### src/rtl/seg_pkg.sv
// Shared types and constants for the seven-segment scan driver.
// Segment vectors are active-low and ordered {g,f,e,d,c,b,a}.
package seg_pkg;

  typedef logic [6:0] seg_t;

  // All segments dark.
  localparam seg_t SEG_BLANK = 7'h7F;

  // Active-low hex glyphs 0..F.
  localparam seg_t HEX_GLYPH [16] = '{
    7'h40, 7'h79, 7'h24, 7'h30,
    7'h19, 7'h12, 7'h02, 7'h78,
    7'h00, 7'h10, 7'h08, 7'h03,
    7'h46, 7'h21, 7'h06, 7'h0E
  };

endpackage

### src/rtl/hex_to_seg.sv
// Combinational hex nibble to active-low seven-segment glyph lookup.
module hex_to_seg
  import seg_pkg::*;
(
  input  logic [3:0] nibble,
  output seg_t       seg
);

  assign seg = HEX_GLYPH[nibble];

endmodule

### src/rtl/seven_seg_scan_driver.sv
// Time-multiplexed common-anode seven-segment driver with per-digit enable,
// leading-zero blanking, PWM brightness and frame-synchronous data commit.
module seven_seg_scan_driver
  import seg_pkg::*;
#(
  parameter int NUM_DIGITS  = 4,
  parameter int CLK_FREQ_HZ = 100_000_000,
  parameter int REFRESH_HZ  = 1000
) (
  input  logic                      clk,
  input  logic                      rst,
  input  logic                      load,
  input  logic [4*NUM_DIGITS-1:0]   data,
  input  logic [NUM_DIGITS-1:0]     dp_in,
  input  logic [NUM_DIGITS-1:0]     en,
  input  logic                      blank_lz,
  input  logic [3:0]                bright,
  output logic [6:0]                seg,
  output logic                      dp,
  output logic [NUM_DIGITS-1:0]     an,
  output logic                      frame,
  output logic                      pend
);

  localparam int TICKS = CLK_FREQ_HZ / (REFRESH_HZ * NUM_DIGITS);
  localparam int TW    = (TICKS > 1) ? $clog2(TICKS) : 1;
  localparam int DW    = (NUM_DIGITS > 1) ? $clog2(NUM_DIGITS) : 1;

  localparam logic [TW-1:0] TICK_LAST  = TW'(TICKS - 1);
  localparam logic [DW-1:0] DIGIT_LAST = DW'(NUM_DIGITS - 1);

  // Scan position
  logic [TW-1:0]             tick_cnt_r;
  logic [DW-1:0]             digit_idx_r;

  // Displayed (active) and waiting (pending) buffers
  logic [4*NUM_DIGITS-1:0]   active_data_r;
  logic [NUM_DIGITS-1:0]     active_dp_r;
  logic [4*NUM_DIGITS-1:0]   pend_data_r;
  logic [NUM_DIGITS-1:0]     pend_dp_r;
  logic                      pend_r;
  logic                      frame_r;

  // Registered pin drive
  seg_t                      seg_r;
  logic                      dp_r;
  logic [NUM_DIGITS-1:0]     an_r;

  // Combinational helpers
  logic                      tick_last_s;
  logic                      boundary_s;
  logic                      commit_s;
  logic [31:0]               on_ticks_s;
  logic                      pwm_on_s;
  logic [NUM_DIGITS-1:0]     blank_mask_s;
  logic [3:0]                nibble_s;
  seg_t                      glyph_s;
  logic                      lit_s;
  seg_t                      seg_next_s;
  logic                      dp_next_s;
  logic [NUM_DIGITS-1:0]     an_next_s;

  hex_to_seg u_hex_to_seg (
    .nibble (nibble_s),
    .seg    (glyph_s)
  );

  // Frame boundary detection and commit decision.
  always_comb begin
    tick_last_s = (tick_cnt_r == TICK_LAST);
    boundary_s  = tick_last_s && (digit_idx_r == DIGIT_LAST);
    commit_s    = boundary_s && pend_r;
  end

  // Brightness window, leading-zero mask and current digit drive.
  always_comb begin
    on_ticks_s = (32'(TICKS) * (32'(bright) + 32'd1)) >> 32'd4;
    pwm_on_s   = (32'(tick_cnt_r) < on_ticks_s);

    // A digit is blanked when it and every more-significant nibble is zero;
    // digit 0 always stays visible so a value of zero still shows "0".
    blank_mask_s = '0;
    for (int k = 1; k < NUM_DIGITS; k++) begin
      if (blank_lz && ((active_data_r >> (32'd4 * 32'(k))) == '0)) begin
        blank_mask_s[k] = 1'b1;
      end else begin
        blank_mask_s[k] = 1'b0;
      end
    end

    nibble_s = active_data_r[{digit_idx_r, 2'b00} +: 4];
    lit_s    = en[digit_idx_r] && !blank_mask_s[digit_idx_r] && pwm_on_s;

    for (int k = 0; k < NUM_DIGITS; k++) begin
      an_next_s[k] = !(lit_s && (digit_idx_r == DW'(k)));
    end

    if (lit_s) begin
      seg_next_s = glyph_s;
      dp_next_s  = ~active_dp_r[digit_idx_r];
    end else begin
      seg_next_s = SEG_BLANK;
      dp_next_s  = 1'b1;
    end
  end

  // Tick and digit scan counters.
  always_ff @(posedge clk) begin
    if (rst) begin
      tick_cnt_r  <= '0;
      digit_idx_r <= '0;
    end else if (tick_last_s) begin
      tick_cnt_r <= '0;
      if (digit_idx_r == DIGIT_LAST) begin
        digit_idx_r <= '0;
      end else begin
        digit_idx_r <= digit_idx_r + DW'(1);
      end
    end else begin
      tick_cnt_r <= tick_cnt_r + TW'(1);
    end
  end

  // Pending capture and frame-synchronous commit into the active buffer.
  always_ff @(posedge clk) begin
    if (rst) begin
      active_data_r <= '0;
      active_dp_r   <= '0;
      pend_data_r   <= '0;
      pend_dp_r     <= '0;
      pend_r        <= 1'b0;
      frame_r       <= 1'b0;
    end else begin
      frame_r <= commit_s;
      if (commit_s) begin
        active_data_r <= pend_data_r;
        active_dp_r   <= pend_dp_r;
      end
      // A load on the boundary itself lands in pending after the old
      // value has been committed, so pend stays set for the next frame.
      if (load) begin
        pend_data_r <= data;
        pend_dp_r   <= dp_in;
        pend_r      <= 1'b1;
      end else if (commit_s) begin
        pend_r <= 1'b0;
      end
    end
  end

  // Registered segment, decimal point and anode outputs.
  always_ff @(posedge clk) begin
    if (rst) begin
      seg_r <= SEG_BLANK;
      dp_r  <= 1'b1;
      an_r  <= '1;
    end else begin
      seg_r <= seg_next_s;
      dp_r  <= dp_next_s;
      an_r  <= an_next_s;
    end
  end

  assign seg   = seg_r;
  assign dp    = dp_r;
  assign an    = an_r;
  assign frame = frame_r;
  assign pend  = pend_r;

endmodule
### config.mk
export PLATFORM = ihp-sg13g2
export DESIGN_NAME = seven_seg_scan_driver
export DESIGN_NICKNAME = d
export VERILOG_FILES = /design/src/rtl/seg_pkg.sv /design/src/rtl/hex_to_seg.sv /design/src/rtl/seven_seg_scan_driver.sv
export SDC_FILE = /design/constraint.sdc
export NUM_CORES = 1
export LEC_CHECK = 0
export ABC_AREA = 1
export BUFFER_PORTS_ARGS = -buffer_cell sg13g2_buf_2
export CAP_MARGIN = 10
export CORE_MARGIN = 20
export CORE_UTILIZATION = 55
export DETAILED_ROUTE_END_ITERATION = 10
export PLACE_DENSITY = 0.82
export SYNTH_ARGS = -nofsm -noshare
export SYNTH_HDL_FRONTEND = slang
export SYNTH_SLANG_ARGS = --single-unit
### constraint.sdc
create_clock -name clk -period 2.8 [get_ports clk]
set_input_delay 0.7 -clock clk [delete_from_list [all_inputs] [get_ports clk]]
set_output_delay 0.7 -clock clk [all_outputs]
set_load 0.005 [all_outputs]
# [Word level (Yosys, flattened, before mapping)]
# Memory sizes are Yosys's and may differ from the RTL's. A register that Yosys moved wholly into a read port is not among the register bits.
# Index checks and enable logic that the tools add are counted.
[totals] memories=1 out_inout_bits=14 inputBits=32 rom_bits=112 register_bits=64 elab_cells=60
[mem_list] memory="(name not given)" words=16 width=7 read_ports=1 rd_ports_with_merged_regs=1 write_ports=0 line_no="hex_to_seg.sv:9" text="assign seg = HEX_GLYPH[nibble];"
[classes] muxes=12 n_reduce_logical=23 mul=1 bitwise_logic=3 shifts=1 n_addsub=3 magnitude_cmp=2 eq_ne=4
[op_table] op="16-bit zero test" count=3
[op_table] op="12-bit by 5-bit multiplier with 17-bit output, first input constant" count=1
[op_table] op="15-bit by 16-bit < comparator with 1-bit output" count=1
[op_table] op="16-bit by 5-bit variable part select with 4-bit output" count=1
[op_table] op="15-bit by 1-bit adder with 15-bit output, second input constant" count=1
[op_table] op="15-bit == test, second input constant" count=1
[op_table] op="1-bit logical AND" count=11
[op_table] op="1-bit two-way mux" count=8
[op_table] op="1-bit binary-select mux with 2-bit select" count=3
[op_table] op="4-bit by 1-bit adder with 5-bit output, second input constant" count=1
[op_table] op="1-bit zero test" count=5
[op_table] op="4-bit NOT with 5-bit output" count=1
[op_table] op="2-bit == test, second input constant" count=2
[op_table] op="2-bit OR reduction" count=2
[op_table] op="2-bit by 3-bit < comparator with 1-bit output, second input constant" count=1
[op_table] op="2-bit by 1-bit adder with 2-bit output, second input constant" count=1
[op_table] op="2-bit by 1-bit == test with 1-bit output, second input constant" count=1
[op_table] op="2-bit zero test" count=1
[op_table] op="2-bit two-way mux" count=1
[op_table] op="1-bit NOT" count=2
[op_table] op="2-bit nonzero test" count=1

# [Longest topological paths before layout]
# Gate-level depths: netlist of run 1.
[depth] depth_word=10 mapped_depth=19 depth_no_buf=18

# [Hierarchy]
# A second synthesis of run 1 with hierarchy kept.
[hier_totals] hier_cells=485 area_unflattened_um2=7032.2
[by_module_without_submodules] module="seven_seg_scan_driver" cells_each=448 seq_area_each_um2=3478.2 area_each_um2=6694.7 n_inst=1
[by_module_without_submodules] module="hex_to_seg" cells_each=37 seq_area_each_um2=0.0 area_each_um2=337.5 n_inst=1

# [Worst setup path after synthesis of run 1]
# OpenSTA, ideal clock, no wires.
[synth_path] path_type="input-to-reg" start="input port bright[0]" end="register an_r[2] (netlist: an[2])" required_ps=2668 path_stages=17 n_path_buf=2 t_arrival_ps=1786 setup_time_ps=132 slack_ps=882 cell_sequence="buf_16 xnor2_1 nand2_1 nand2_1 nand2_2 xnor2_1 nor2_2 nand2_2 nand2_2 nand2_2 nand2_2 nand2_2 nand2_2 nand2_2 nand2_2 buf_8 nand3_1"
[synth_between] elab_chain_len=6
[synth_rtl] element="from (decl)" line_no="seven_seg_scan_driver.sv:17" text="input logic [3:0] bright,"
[synth_rtl] element="4-bit by 1-bit adder with 5-bit output" line_no="seven_seg_scan_driver.sv:77" text="on_ticks_s = (32'(TICKS) * (32'(bright) + 32'd1)) >> 32'd4;"
[synth_rtl] element="12-bit by 5-bit multiplier with 17-bit output" line_no="seven_seg_scan_driver.sv:77"
[synth_rtl] element="15-bit by 16-bit < comparator with 1-bit output" line_no="seven_seg_scan_driver.sv:78" text="pwm_on_s = (32'(tick_cnt_r) < on_ticks_s);"
[synth_rtl] element="1-bit logical AND" line_no="seven_seg_scan_driver.sv:92" text="lit_s = en[digit_idx_r] && !blank_mask_s[digit_idx_r] && pwm_on_s;"
[synth_rtl] element="1-bit logical AND" line_no="seven_seg_scan_driver.sv:95" text="an_next_s[k] = !(lit_s && (digit_idx_r == DW'(k)));"
[synth_rtl] element="1-bit zero test" line_no="seven_seg_scan_driver.sv:95"
[synth_rtl] element="to (signal assigned)" line_no="seven_seg_scan_driver.sv:160" text="an_r <= an_next_s;"
[synth_rtl] element="to (decl)" line_no="seven_seg_scan_driver.sv:47" text="logic [NUM_DIGITS-1:0] an_r;"
# No other way between the ends.
# A chain may end at the register's enable or synchronous reset.

# [Worst setup path in the final report of run 1]
[layout_path] start="input port bright[0]" end="register seg_r[2] (netlist: seg[2])"
[layout_between] elab_chain_len=6
[layout_rtl] element="4-bit by 1-bit adder with 5-bit output" line_no="seven_seg_scan_driver.sv:77"
[layout_rtl] element="12-bit by 5-bit multiplier with 17-bit output" line_no="seven_seg_scan_driver.sv:77"
[layout_rtl] element="15-bit by 16-bit < comparator with 1-bit output" line_no="seven_seg_scan_driver.sv:78"
[layout_rtl] element="1-bit logical AND" line_no="seven_seg_scan_driver.sv:92"
[layout_rtl] element="1-bit NOT (no line)"
[layout_rtl] element="2-bit OR reduction (no line)"
[layout_rtl] element="to (decl)" line_no="seven_seg_scan_driver.sv:45" text="seg_t seg_r;"
# No other way between the ends.

==> results.txt, run 1 <==
The run finished, with violations left. The checks that failed: max-fanout violations. Setup repair after global routing left no endpoint under its margin. After detailed routing, the number of remaining DRC violations is 0. The worst-case register-to-register setup slack was 0.93 ns; the pin count of the biggest net entering global routing was 17.

In this run the tool buffered the top-level ports with 45 buffer cells. Metal2 wire length: 7050 um. The root buffer cell chosen for the clock tree is buf_4. Setup violations remaining at the end of the flow were counted as 0. The floorplan has 29 rows. The floorplan step set the die width to 153 um. The area of placed instances came out at 0.00785 sq mm.

The core region is 0.0123 sq mm. Measured along the y axis, the die boundary spans 153 um. The tools report the number of warnings printed during yosys synthesis as 1.

For the non-filler instance count after layout, the log shows 623. STA classifies the critical path endpoint as a register. By area the synthesized netlist is led by dfrbpq_1, a21oi_1, o21ai_1, nand2_1, inv_1. Dividing the detail-routed wire length by the instance count gives 19.5 um. The initial utilization of the core area, before any placement, comes to 56.6%.

Clock latency on the worst-skew pair: 0.33 ns. The tools report the maximum clock frequency as 483 MHz. The path class of the lowest-slack min-delay path is register to register.

Among all flip-flop cells after synthesis, the most frequent one is dfrbpq_1. The congestion estimate from routability-driven global placement came to 0.500. A synthesized cell averages 14.6 sq um. The topmost layer with routed signal wires was Metal5. Global routing consumed, over all layers together, 7.33% of the routing resources.

After synthesis, the most frequently instantiated cells are dfrbpq_1, inv_1, nand2_1. Counting the fill cells in the layout gives 638. The number of violations reported at the end of detailed-routing iteration 0 was 224. TritonCTS built the clock tree. The share of layout cells above drive strength 1 works out to 15.6%. The worst setup path is launched from an input port.

The run gives 597 as the number of placed instances with taps included. Total global routing overflow: 0. The cell type with the highest aggregate area in the netlist was dfrbpq_1. CTS built an H-tree with a depth of 4. In the routed layout, each cell is associated on average with a via count of 5.46. By startpoint and endpoint, the worst setup path is classified as input port to register. Summed over all failing endpoints, the final setup total negative slack is 0 ns.

Wire segments on Metal4 add up to 486 um in the final route. The number of antenna diodes in the final layout is 0. In this run the static leakage power is 289 nW. Total power density per cell area: 271 mW/mm^2.

VDD sags by at most 0.00346 V. For the finished layout, the period the worst path requires is 2.07 ns. For the number of antenna violations at the first check in global routing, the log shows 0. Max-cap violations in this run came to 0.

The share of the clock period used by the worst path after layout was 74.0%; the distinct cell type count after synthesis was 33. The leading cell type by number of instances after synthesis is dfrbpq_1. The max-fanout violation count is 1, and the setup clock skew after layout is 0.00347 ns. The area growth from synthesis to layout is 18.9%. The die covers 0.0233 sq mm. The detailed-route via count is 3401, and the remaining antenna violation count after routing is 0.

Detailed placement finished with a half-perimeter wire length of 9850 um. The number of setup buffers added after CTS is 0. After clock tree synthesis, the repair step resized 0 gates.

The tools report the tap cell instance count as 0. The slack of the critical path was 0.729 ns; the post-synth design cell area was 0.00697 sq mm. Synthesis produced 478 cells. The tree built by TritonCTS fans out to 71 sinks.

The net total in the final layout was 648; the transition time at the pin with the least slew margin was 0.314 ns. At the worst endpoint, the arrival time is 2.27 ns. The wire length of the first global-routing pass came out at 19900 um. Of all nets on the critical path, the largest fanout is 8. The logs give 12200 um for the total detailed-routing wirelength and 46 for the I/O pin total.

The hold violation total from the final report was 0; the final design area excluding fillers was 0.00829 sq mm. Measured against its own limit, the worst slew margin works out to 87.5%. The clock passes through at most 2 buffers. The synthesized design contains 71 register bits.

The amount of wire on Metal3 after detailed routing is 4580 um, and the number of global-route vias before repair is 3313. The design draws 2.25 mW. For the data required time of the worst path, the log shows 2.99 ns.

For the detailed-routing iteration count for the pre-antenna-repair pass, the log shows 4. After synthesis, flip-flops and latches occupy 49.9% of the total area. The total of hold buffers inserted after clock tree synthesis was 0; the max-slew violation count was 0.

The clock slew seen by the registers of the worst setup and hold paths is 0.03 ns, and the number of buffers created by CTS is 17. Setup slack at placement: 0.397 ns. The fraction of synthesized cell area taken by the top area cell type works out to 49.9%.
## critical path, cell delays in order
cell and delay, ns:
buf_2 0.09, buf_1 0.15, nand3_1 0.21, nand2_2 0.10, nand3_1 0.13, a21oi_1 0.16, xnor2_1 0.13, nor2_1 0.09
nor2b_2 0.04, nand2_2 0.04, nand2_2 0.05, nand2_2 0.04, nand2_2 0.04, nand2_2 0.06, buf_1 0.15, nand3_1 0.10
## worst paths after layout
path,startpoint,end,cells after the start
max,bright[0],seg[2],16
min,tick_cnt_r[0],tick_cnt_r[0],1
max reg2reg,tick_cnt_r[13],active_dp_r[3],9
min reg2reg,tick_cnt_r[0],tick_cnt_r[0],1
## flip-flops by register name, indices dropped and copies added, names as in the netlist, 2 cells and up
register	flops
active_dp_r	4
seg	7
pend_dp_r	4
pend_data_r	16
tick_cnt_r	15
active_data_r	16
an	4
digit_idx_r	2
## placed cells by master, fill, tap and decap left out, drive strengths merged
cell type	netlist	layout
a221oi	2	2
nor2b	7	7
xnor2	4	4
a21o	2	2
xor2	1	1
dfrbpq	71	71
a21oi	52	52
inv	66	75
and2	1	1
nand4	4	4
and3	3	3
and4	1	1
buf	18	84
nand3	28	28
tiehi	1	71
a22oi	11	11
nand2b	4	4
nor2	54	54
nand2	68	68
nor4	4	4
nor3	27	27
o21ai	49	49
## cell families (layout without fill, tap and decap cells)
family | after synthesis | after routing | share of synthesized area (%)
DFF | 71 | 71 | 49.9
and+or+nand+nor | 201 | 201 | 25.1
other | 1 | 71 | 0.104
buffers and inverters | 84 | 159 | 8.07
xor gates and xnor gates | 5 | 5 | 1.04
AOI/OAI and AO/OA | 116 | 116 | 15.8
## cell type report
| class | count | area, sq um | share of cell area (%) |
|---|---|---|---|
| sequential | 71 | 3480 | 42.0 |
| tie | 71 | 515 | 6.22 |
| timing repair buffer | 67 | 568 | 6.85 |
| clock buffer | 17 | 392 | 4.73 |
| clock inverter | 9 | 49.0 | 0.591 |
| inverter | 66 | 365 | 4.40 |
| multi-input combinational | 322 | 2920 | 35.2 |
## metrics by stage
stage | hold slack [ns] | utilization, %
2_1_floorplan | 0.259 | -
3_3_place_gp | 0.271 | 63.7
3_5_place_dp | 0.278 | 63.7
4_1_cts | 0.288 | 67.3
5_1_grt | 0.305 | 67.3
6_report | 0.286 | 67.3
## layer usage
layer / global-route usage [%] / up-vias
Metal2: 20.2 / 1445
Metal3: 10.3 / 93
Metal4: 0.117 / 6
Metal5: 0 / -
Metal1: - / 1857
## where the power goes
| part | switching [mW] | internal [mW] |
|---|---|---|
| Combinational | 0.0941 | 0.0533 |
| Clock | 0.272 | 0.439 |
| Sequential | 0.00546 | 1.38 |
Power figures use the tool's default switching activity.
==> run 2: changes to the inputs <==
==> constraint.sdc (replaced) <==
create_clock -name clk -period 2.15 [get_ports clk]
set_input_delay 0.5375 -clock clk [delete_from_list [all_inputs] [get_ports clk]]
set_output_delay 0.5375 -clock clk [all_outputs]
set_load 0.005 [all_outputs]
==> run 2 against run 1 <==
The flow still finishes with violations (max-fanout violations). Sequential cell count unchanged. Worst setup slack worse by 0.39 ns. Worst hold slack worse by 0.0019 ns. Sequential power up 30%. Global-route usage up 0.24 points. Combinational power up 31%. Via count up 1.4%. Count of clock-buffer cells in the layout unchanged. Critical path type unchanged. Critical endpoint is now seg[6]. Largest cell class unchanged.
==> results.txt, run 2 (same netlist as run 1, synthesis figures left out) <==
The run finished, with violations left. The checks that failed: max-fanout violations. Setup repair after global routing left no endpoint under its margin.

The delay contributed by the slowest stage of the critical path was 0.21 ns (about the same). TritonCTS built the clock tree. The area growth from synthesis to final layout came out at 19.6%.

Tap cell instance count: 0 (unchanged). Amount of wire on Metal3 after detailed routing: 4760 um (+4.0%). The average wire per cell in the routed design is 19.8 um (+1.5%), and the area of placed instances is 0.00789 sq mm (+0.58%).

The portion of total power attributed to the clock network was 31.9% (+0.3 points). In the layout the commonest cells are inv_1, dfrbpq_1, tiehi, nand2_1, a21oi_1. The net switching fraction of the power is 16.9% (+0.32 points). The antenna diode instance count is 0 (unchanged). The critical path capture point type is a register.

The maximum vdd drop was 0.00652 V (+88%). Post-cts resize count: 0 (unchanged). The total detailed-routing wirelength is 12400 um (+2.3%).

The share of layout cells above drive strength 1 is 15.8% (+0.19 points). Traced cell by cell, the critical path runs through buf_2, nand3_1, nand2_2, nand3_1, a21oi_1, nor2_2, nor2_1, nor2_1, nor2_1, a21oi_2, nand2_2, nand2_2, nand2_2, buf_1, nand3_1. The run gives 1 (unchanged) as the max-fanout violation count. The remaining antenna violation count after routing was 0 (unchanged). The detailed-routing iteration count for the pre-antenna-repair pass is 4 (unchanged), and the Metal2 wire length is 7130 um (+1.2%). The slowest stage of the critical path belongs to the cell nand3_1. In this run the critical register-to-register path is launched from tick_cnt_r[13].

The final critical path takes up 84.2% of the cycle. For the number of antenna violations at the first check in global routing, the log shows 0 (unchanged). For the reported net switching power, the log shows 496 uW (+33%).

The part of the power in combinational logic came out at 6.5% (about the same). The critical path is of the input port to register type. The placed wire-length estimate after detailed placement came out at 10100 um (+2.5%). The tools report the worst-case hold slack as 0.284 ns (-0.00189 ns). The run gives 17 (unchanged) as the pin count of the biggest net entering global routing. The total die area is 0.0233 sq mm (unchanged), and the total power density per cell area is 353 mW/mm^2 (+30%). DRC violation count after routing: 0 (unchanged).

The max capacitance violation total is 0 (unchanged), and the leakage power figure is 289 nW (about the same). The transition time at the pin with the least slew margin is 0.321 ns (+0.00609 ns). End point of the critical path: seg[6].

The wire length of the first global-routing pass is 20700 um (+3.6%), and the sum of Metal4 wire segment lengths after detailed routing is 551 um (+13%). Most frequent standard cell in the layout excluding fill and tap cells: inv_1. The clock tree buffer depth is 2 (unchanged). For the detailed-route via count, the log shows 3449 (+1.4%). In this run the clock root is driven by a buf_4.

The worst hold path belongs to the class register to register. The run gives 621 (-2.7%) as the number of filler cells placed in the layout. Routed signal wires occupy layers up through Metal4.

The detail-routed via count per cell came out at 5.49 (+0.60%). The run gives 56.6% (unchanged) as the starting density of the core. The number of buffer and inverter instances along the worst setup path came out at 2 (-1). Number of gates on the worst path with buffers counted: 15 (-1).

The run gives 0 (unchanged) as the max-slew violation count. The number of input and output port buffers inserted came out at 45 (unchanged). The final setup violation count is 0 (unchanged).

The tools report the worst-case register-to-register setup slack as 0.43 ns (-0.50 ns). For the total number of clock tree sinks, the log shows 71 (unchanged). The cell that appears most often on the critical path is nand2_2. The logs give 553 MHz for the maximum clock frequency and 0 (unchanged) for the hold violation total from the final report. The total of hold buffers inserted after clock tree synthesis was 0 (unchanged); the number of stages on the worst hold path was 1 (unchanged). For the depth of the CTS H-tree, the log shows 4 (unchanged).

The floorplan row count is 29 (unchanged), and the horizontal die dimension is 153 um (unchanged). The count of cells along the worst register-to-register path was 9 (unchanged). For the all-layer global routing usage, the log shows 7.57% (+0.24 points). The data required time of the worst path was 2.35 ns (-0.64 ns); the vertical die dimension was 153 um (unchanged).

The worst register-to-register path ends at active_data_r[11]. The maximum fanout along the worst path was 8 (unchanged); the cell internal power dissipation was 2.44 mW (+30%). The data arrival at the endpoint of the critical path was 2.01 ns (-0.26 ns). The core area was 0.0123 sq mm (unchanged).

The logs give 0 (unchanged) for the number of setup buffers added after CTS and 17 (unchanged) for the number of buffers created by CTS. STA classifies the critical path startpoint as an input port. The run gives 0.00833 sq mm (+0.55%) as the final design area excluding fillers. Clock slew seen by the registers of the worst setup and hold paths: 0.03 ns (about the same). The total global routing overflow came out at 0 (unchanged).

The clock period minus final worst setup slack is 1.81 ns, and the worst max-slew margin expressed relative to the limit is 87.2% (-0.24 points). The global placer's final weighted congestion is 0.502 (+0.42%). The net total in the final layout was 653 (+0.77%).

In this run the worst setup path begins at bright[2]. The run gives 229 (+2.2%) as the number of violations reported at the end of detailed-routing iteration 0. The largest registers in the layout are active_data_r x16, pend_data_r x16, tick_cnt_r x15. The I/O pin total was 46 (unchanged); the setup TNS after final layout was 0 ns (unchanged). The logs give 3474 (+4.9%) for the number of global-route vias before repair and 0.33 ns (about the same) for the clock latency on the worst-skew pair. The critical path's top delay family is simple AND/OR/NAND/NOR gates. For the sequential share of power, the log shows 61.5% (-0.3 points).

The setup clock skew after layout is 0.00392 ns (+0.000456 ns).
[run 2: cell type report]
class | instances | area (sq um) | area share (%)
Sequential cell | 71 | 3480 | 41.7
Multi-Input combinational cell | 322 | 2920 | 35.1
Timing Repair Buffer | 72 | 613 | 7.36
Tie cell | 71 | 515 | 6.18
Clock buffer | 17 | 392 | 4.70
Inverter | 66 | 365 | 4.38
Clock inverter | 9 | 49.0 | 0.588
[run 2: worst reg2reg max path: stages (launching register included)]
cell	delay (ns)
dfrbpq_1	0.23
inv_1	0.05
nor3_1	0.21
inv_1	0.07
nor4_1	0.23
nand3_1	0.14
nor2_1	0.29
buf_4	0.21
o21ai_1	0.09
a21oi_1	0.08
[run 2: per-layer routing]
metal / global-route usage (%) / vias up
Metal5: 0 / -
Metal4: 0.235 / 0
Metal3: 10.3 / 100
Metal2: 21.1 / 1482
Metal1: - / 1867
[run 2: worst min-delay path by stage]
stage,end,slack [ns],startpoint
4_1_cts,tick_cnt_r[0],0.29,tick_cnt_r[0]
5_1_grt,active_data_r[10],0.30,pend_data_r[10]
3_5_place_dp,tick_cnt_r[0],0.28,tick_cnt_r[0]
2_1_floorplan,tick_cnt_r[0],0.26,tick_cnt_r[0]
6_report,tick_cnt_r[0],0.28,tick_cnt_r[0]
3_3_place_gp,tick_cnt_r[0],0.28,tick_cnt_r[0]
[run 2: power by group through the flow]
stage / Combinational, mW / Sequential (mW) / Clock [mW]
floorplan: 0.135 / 1.82 / 0
global placement: 0.182 / 1.82 / 0
detailed placement: 0.189 / 1.83 / 0
CTS: 0.190 / 1.81 / 0.955
global route: 0.220 / 1.81 / 1.01
finish: 0.192 / 1.81 / 0.939
[run 2: per-stage QoR]
step / setup slack (ns) / total power [mW] / util [%] / cells
2_1_floorplan: 0.394 / 1.96 / - / 548
3_3_place_gp: 0.0927 / 2.01 / 64.1 / 602
3_5_place_dp: 0.00330 / 2.02 / 64.1 / 602
4_1_cts: 0.355 / 2.95 / 67.7 / 628
5_1_grt: 0.184 / 3.04 / 67.7 / 628
6_report: 0.340 / 2.94 / 67.7 / 628
==> run 3: changes to the inputs <==
--- a/config.mk
+++ b/config.mk
@@ -5,13 +5,13 @@
 export SDC_FILE = /design/constraint.sdc
 export NUM_CORES = 1
 export LEC_CHECK = 0
-export ABC_AREA = 1
+export ABC_AREA = 0
 export BUFFER_PORTS_ARGS = -buffer_cell sg13g2_buf_2
 export CAP_MARGIN = 10
 export CORE_MARGIN = 20
 export CORE_UTILIZATION = 55
 export DETAILED_ROUTE_END_ITERATION = 10
-export PLACE_DENSITY = 0.82
+export PLACE_DENSITY = 0.81
 export SYNTH_ARGS = -nofsm -noshare
 export SYNTH_HDL_FRONTEND = slang
 export SYNTH_SLANG_ARGS = --single-unit
==> constraint.sdc (replaced) <==
create_clock -name clk -period 1.8 [get_ports clk]
set_input_delay 0.45 -clock clk [delete_from_list [all_inputs] [get_ports clk]]
set_output_delay 0.45 -clock clk [all_outputs]
set_load 0.005 [all_outputs]
==> run 3 against run 2 <==
The run still ends with max-fanout violations unresolved. Final cell count shrank 0.32%. Combinational power increased by 11%. Register-to-register slack worse by 0.23 ns. Synthesized cell count decreased by 0.21%. Die area grew 9.5%. Final area up 8.7%. Global-route usage down 0.39 points. Via count grew 3.7%. Critical path type is now register to register. Largest cell class is now multi-input combinational cells. Largest power group unchanged.
==> results.txt, run 3 <==
The clock latency on the worst-skew pair is 0.33 ns (about the same), and the portion of the post-synthesis area used by sequential elements is 44.2% (-5.7 points). Fraction of synthesized cell area taken by the top area cell type: 44.2% (-5.7 points). The tools report the global placer's final weighted congestion as 0.548 (+9.3%). The largest total area in the synthesized netlist belongs to dfrbpq_1. The final critical path takes up 88.8% of the cycle. The distinct cell type count after synthesis was 37 (+12%); the maximum fanout along the worst path was 8 (unchanged). The tools report the number of filler cells placed in the layout as 659 (+6.1%). The library cells used most frequently in the layout, excluding fill and tap cells, are dfrbpq_1, tiehi, buf_2, o21ai_1, buf_1.

The area growth from synthesis to final layout is 15.0%, and the clock period minus final worst setup slack is 1.60 ns. Data arrival at the endpoint of the critical path: 1.79 ns (-0.22 ns). For the number of global-route vias before repair, the log shows 3579 (+3.0%). The wire length of the first global-routing pass was 21400 um (+3.8%); the number of warnings printed during yosys synthesis was 1 (unchanged).

The flow ran to the end, but the final reports show violations. The tools report the post-cts resize count as 0 (unchanged). The tools report the number of buffers created by CTS as 17 (unchanged).

Floorplan row count: 30 (+3.4%). The leakage power figure was 328 nW (+14%); the vertical die dimension was 160 um (+4.7%). The share of layout cells above drive strength 1 is 14.2% (-1.5 points). The clock slew seen by the registers of the worst setup and hold paths is 0.03 ns (about the same). The root buffer cell chosen for the clock tree is buf_4.

The DRC violation count after routing was 0 (unchanged); the placed wire-length estimate after detailed placement was 10400 um (+2.9%). The total of hold buffers inserted after clock tree synthesis is 0 (unchanged), and the post-synthesis cell count is 477 (-0.21%). The post-synthesis register bit count works out to 71 (unchanged). Tap cell instance count: 0 (unchanged). The remaining antenna violation count after routing is 0 (unchanged), and the core area is 0.0135 sq mm (+9.6%). The net total in the final layout is 651 (-0.31%), and the clock tree buffer depth is 2 (unchanged).

The total global routing overflow was 0 (unchanged). STA classifies the critical path endpoint as a register. In this run the critical register-to-register path is launched from tick_cnt_r[11]. The tools report the antenna diode instance count as 0 (unchanged). Yosys instantiated no cell more often than dfrbpq_1. The run gives 0.0255 sq mm (+9.5%) as the total die area. The detail-routed via count per cell came out at 5.72 (+4.1%). The transition time at the pin with the least slew margin came out at 0.268 ns (-0.0526 ns). The logs give 0 (unchanged) for the final setup violation count and 0 (unchanged) for the hold violation total from the final report. Path class of the lowest-slack min-delay path: input port to register. The final design utilization is 67.1% (-0.60 points). The setup clock skew after layout was 0.00430 ns (+0.000377 ns); the depth of the CTS H-tree was 4 (unchanged). The total power density per cell area is 386 mW/mm^2 (+9.3%), and the max-fanout violation count is 1 (unchanged). The all-layer global routing usage was 7.19% (-0.39 points); the number of violations reported at the end of detailed-routing iteration 0 was 187 (-18%). For the max-slew violation count, the log shows 0 (unchanged).

The startpoint identified for the worst hold timing path is data[11]. The number of stages on the worst hold path was 3 (+2). Horizontal die dimension: 160 um (+4.7%). The detailed-route via count came out at 3578 (+3.7%). The number of input and output port buffers inserted was 45 (unchanged); the data required time of the worst path was 1.99 ns (-0.36 ns).

The tools report the worst max-slew margin expressed relative to the limit as 89.3% (+2.1 points). In the final layout, the registers with the most flip-flops are active_data_r x16, pend_data_r x16, tick_cnt_r x15. TritonCTS built the clock tree. The max capacitance violation total was 0 (unchanged); the post-synth design cell area was 0.00788 sq mm (+13%). The category of the worst setup path launch point is a register. The tools report the starting density of the core as 58.3% (+1.7 points). For the maximum clock frequency, the log shows 626 MHz.

The sink of the worst hold path was pend_data_r[11]. Total number of clock tree sinks: 71 (unchanged). Average size of a mapped cell: 16.5 sq um (+13%). The final reports fail on max-fanout violations.

The worst-case register-to-register setup slack was 0.20 ns (-0.23 ns); the worst-case hold slack was 0.295 ns (+0.0111 ns). The average wire per cell in the routed design works out to 21.2 um (+6.9%). In the synthesized netlist the dominant register cell turns out to be dfrbpq_1.

By area the synthesized netlist is led by dfrbpq_1, mux2_1, o21ai_1, buf_8, a21oi_1. The tools report the I/O pin total as 46 (unchanged). By count the netlist is led by dfrbpq_1, o21ai_1, a21oi_1. Setup repair after global routing left no endpoint under its margin.

The logs give 0 (unchanged) for the number of setup buffers added after CTS and 4 (unchanged) for the detailed-routing iteration count for the pre-antenna-repair pass. The startpoint-to-endpoint class of the critical path was register to register. The number of antenna violations at the first check in global routing is 0 (unchanged), and the total detailed-routing wirelength is 13300 um (+6.5%). The maximum vdd drop is 0.0230 V (+250%).

The pin count of the biggest net entering global routing came out at 17 (unchanged). The capture instance of the worst register-to-register path is seg[6]. Count of cells along the worst register-to-register path: 9 (unchanged).
## run 3: cell count changes in the layout (fill, tap and decap cells not counted), moves of 8 or more
cell	previous run	this run
nand2_1	52	34
inv_1	72	23
buf_1	25	40
a21oi_1	50	38
nor2b_1	5	26
nor2_1	44	36
nand2b_1	3	37
nor3_1	26	11
mux2_1	0	25
xnor2_1	4	15
nand2_2	16	1
nand3_1	28	9
buf_2	46	55
## run 3: cell families after synthesis
kind of cell              Yosys count  synth area share [%]
xor gates and xnor gates           22                  4.05
AOI/OAI and AO/OA                 100                  12.3
DFF                                71                  44.2
muxes                              31                  8.66
other                               1                0.0921
and+or+nand+nor                   189                  21.4
buffers and inverters              63                  9.33
## run 3: cell type report
cell class	count	area, sq um	share of cell area (%)
Multi-Input combinational cell	342	3660	40.4
Timing Repair Buffer	98	860	9.50
Clock buffer	17	392	4.33
Clock inverter	9	49.0	0.541
Inverter	18	105	1.16
Tie cell	71	515	5.69
Sequential cell	71	3480	38.4
## run 3: report_power, final
| part | switching [mW] | internal [mW] |
|---|---|---|
| registers | 0.0156 | 2.15 |
| logic | 0.122 | 0.0920 |
| clock network | 0.432 | 0.683 |
## run 3: worst max-delay path, cell delays in order, from the launching register on
cell and delay, ns:
dfrbpq_1 0.26, xnor2_1 0.13, mux2_1 0.19, nor2_2 0.06, nand4_1 0.20, nor4_2 0.18
a221oi_1 0.12, buf_2 0.14, buf_8 0.09, o21ai_1 0.09
## run 3: worst max-delay path by stage
| stage | startpoint | to | cells past startpoint |
|---|---|---|---|
| 2_1_floorplan | bright[2] | an[0] | 9 |
| 5_1_grt | tick_cnt_r[0] | tick_cnt_r[14] | 7 |
| 3_5_place_dp | bright[2] | seg[6] | 11 |
| 3_3_place_gp | bright[2] | seg[1] | 12 |
| 6_report | tick_cnt_r[11] | seg[6] | 9 |
| 4_1_cts | tick_cnt_r[11] | active_data_r[0] | 9 |
## run 3: stage by stage
stage	setup TNS [ns]	instance area [sq um]	power [mW]	setup WS [ns]	instances
5_1_grt	0	9060	3.60	0.0928	626
3_3_place_gp	0	8610	2.39	0.000208	600
3_5_place_dp	-0.613	8610	2.39	-0.0817	600
6_report	0	9060	3.49	0.202	626
4_1_cts	0	9060	3.51	0.189	626
2_1_floorplan	0	8380	2.34	0.199	547
## run 3: per-layer routing
metal   wire, um  global-route usage [%]  share of wire [%]
Metal5         0                       0                  0
Metal4       426                   0.124                3.2
Metal2      7000                    18.1                 53
Metal3      5830                    11.3                 44
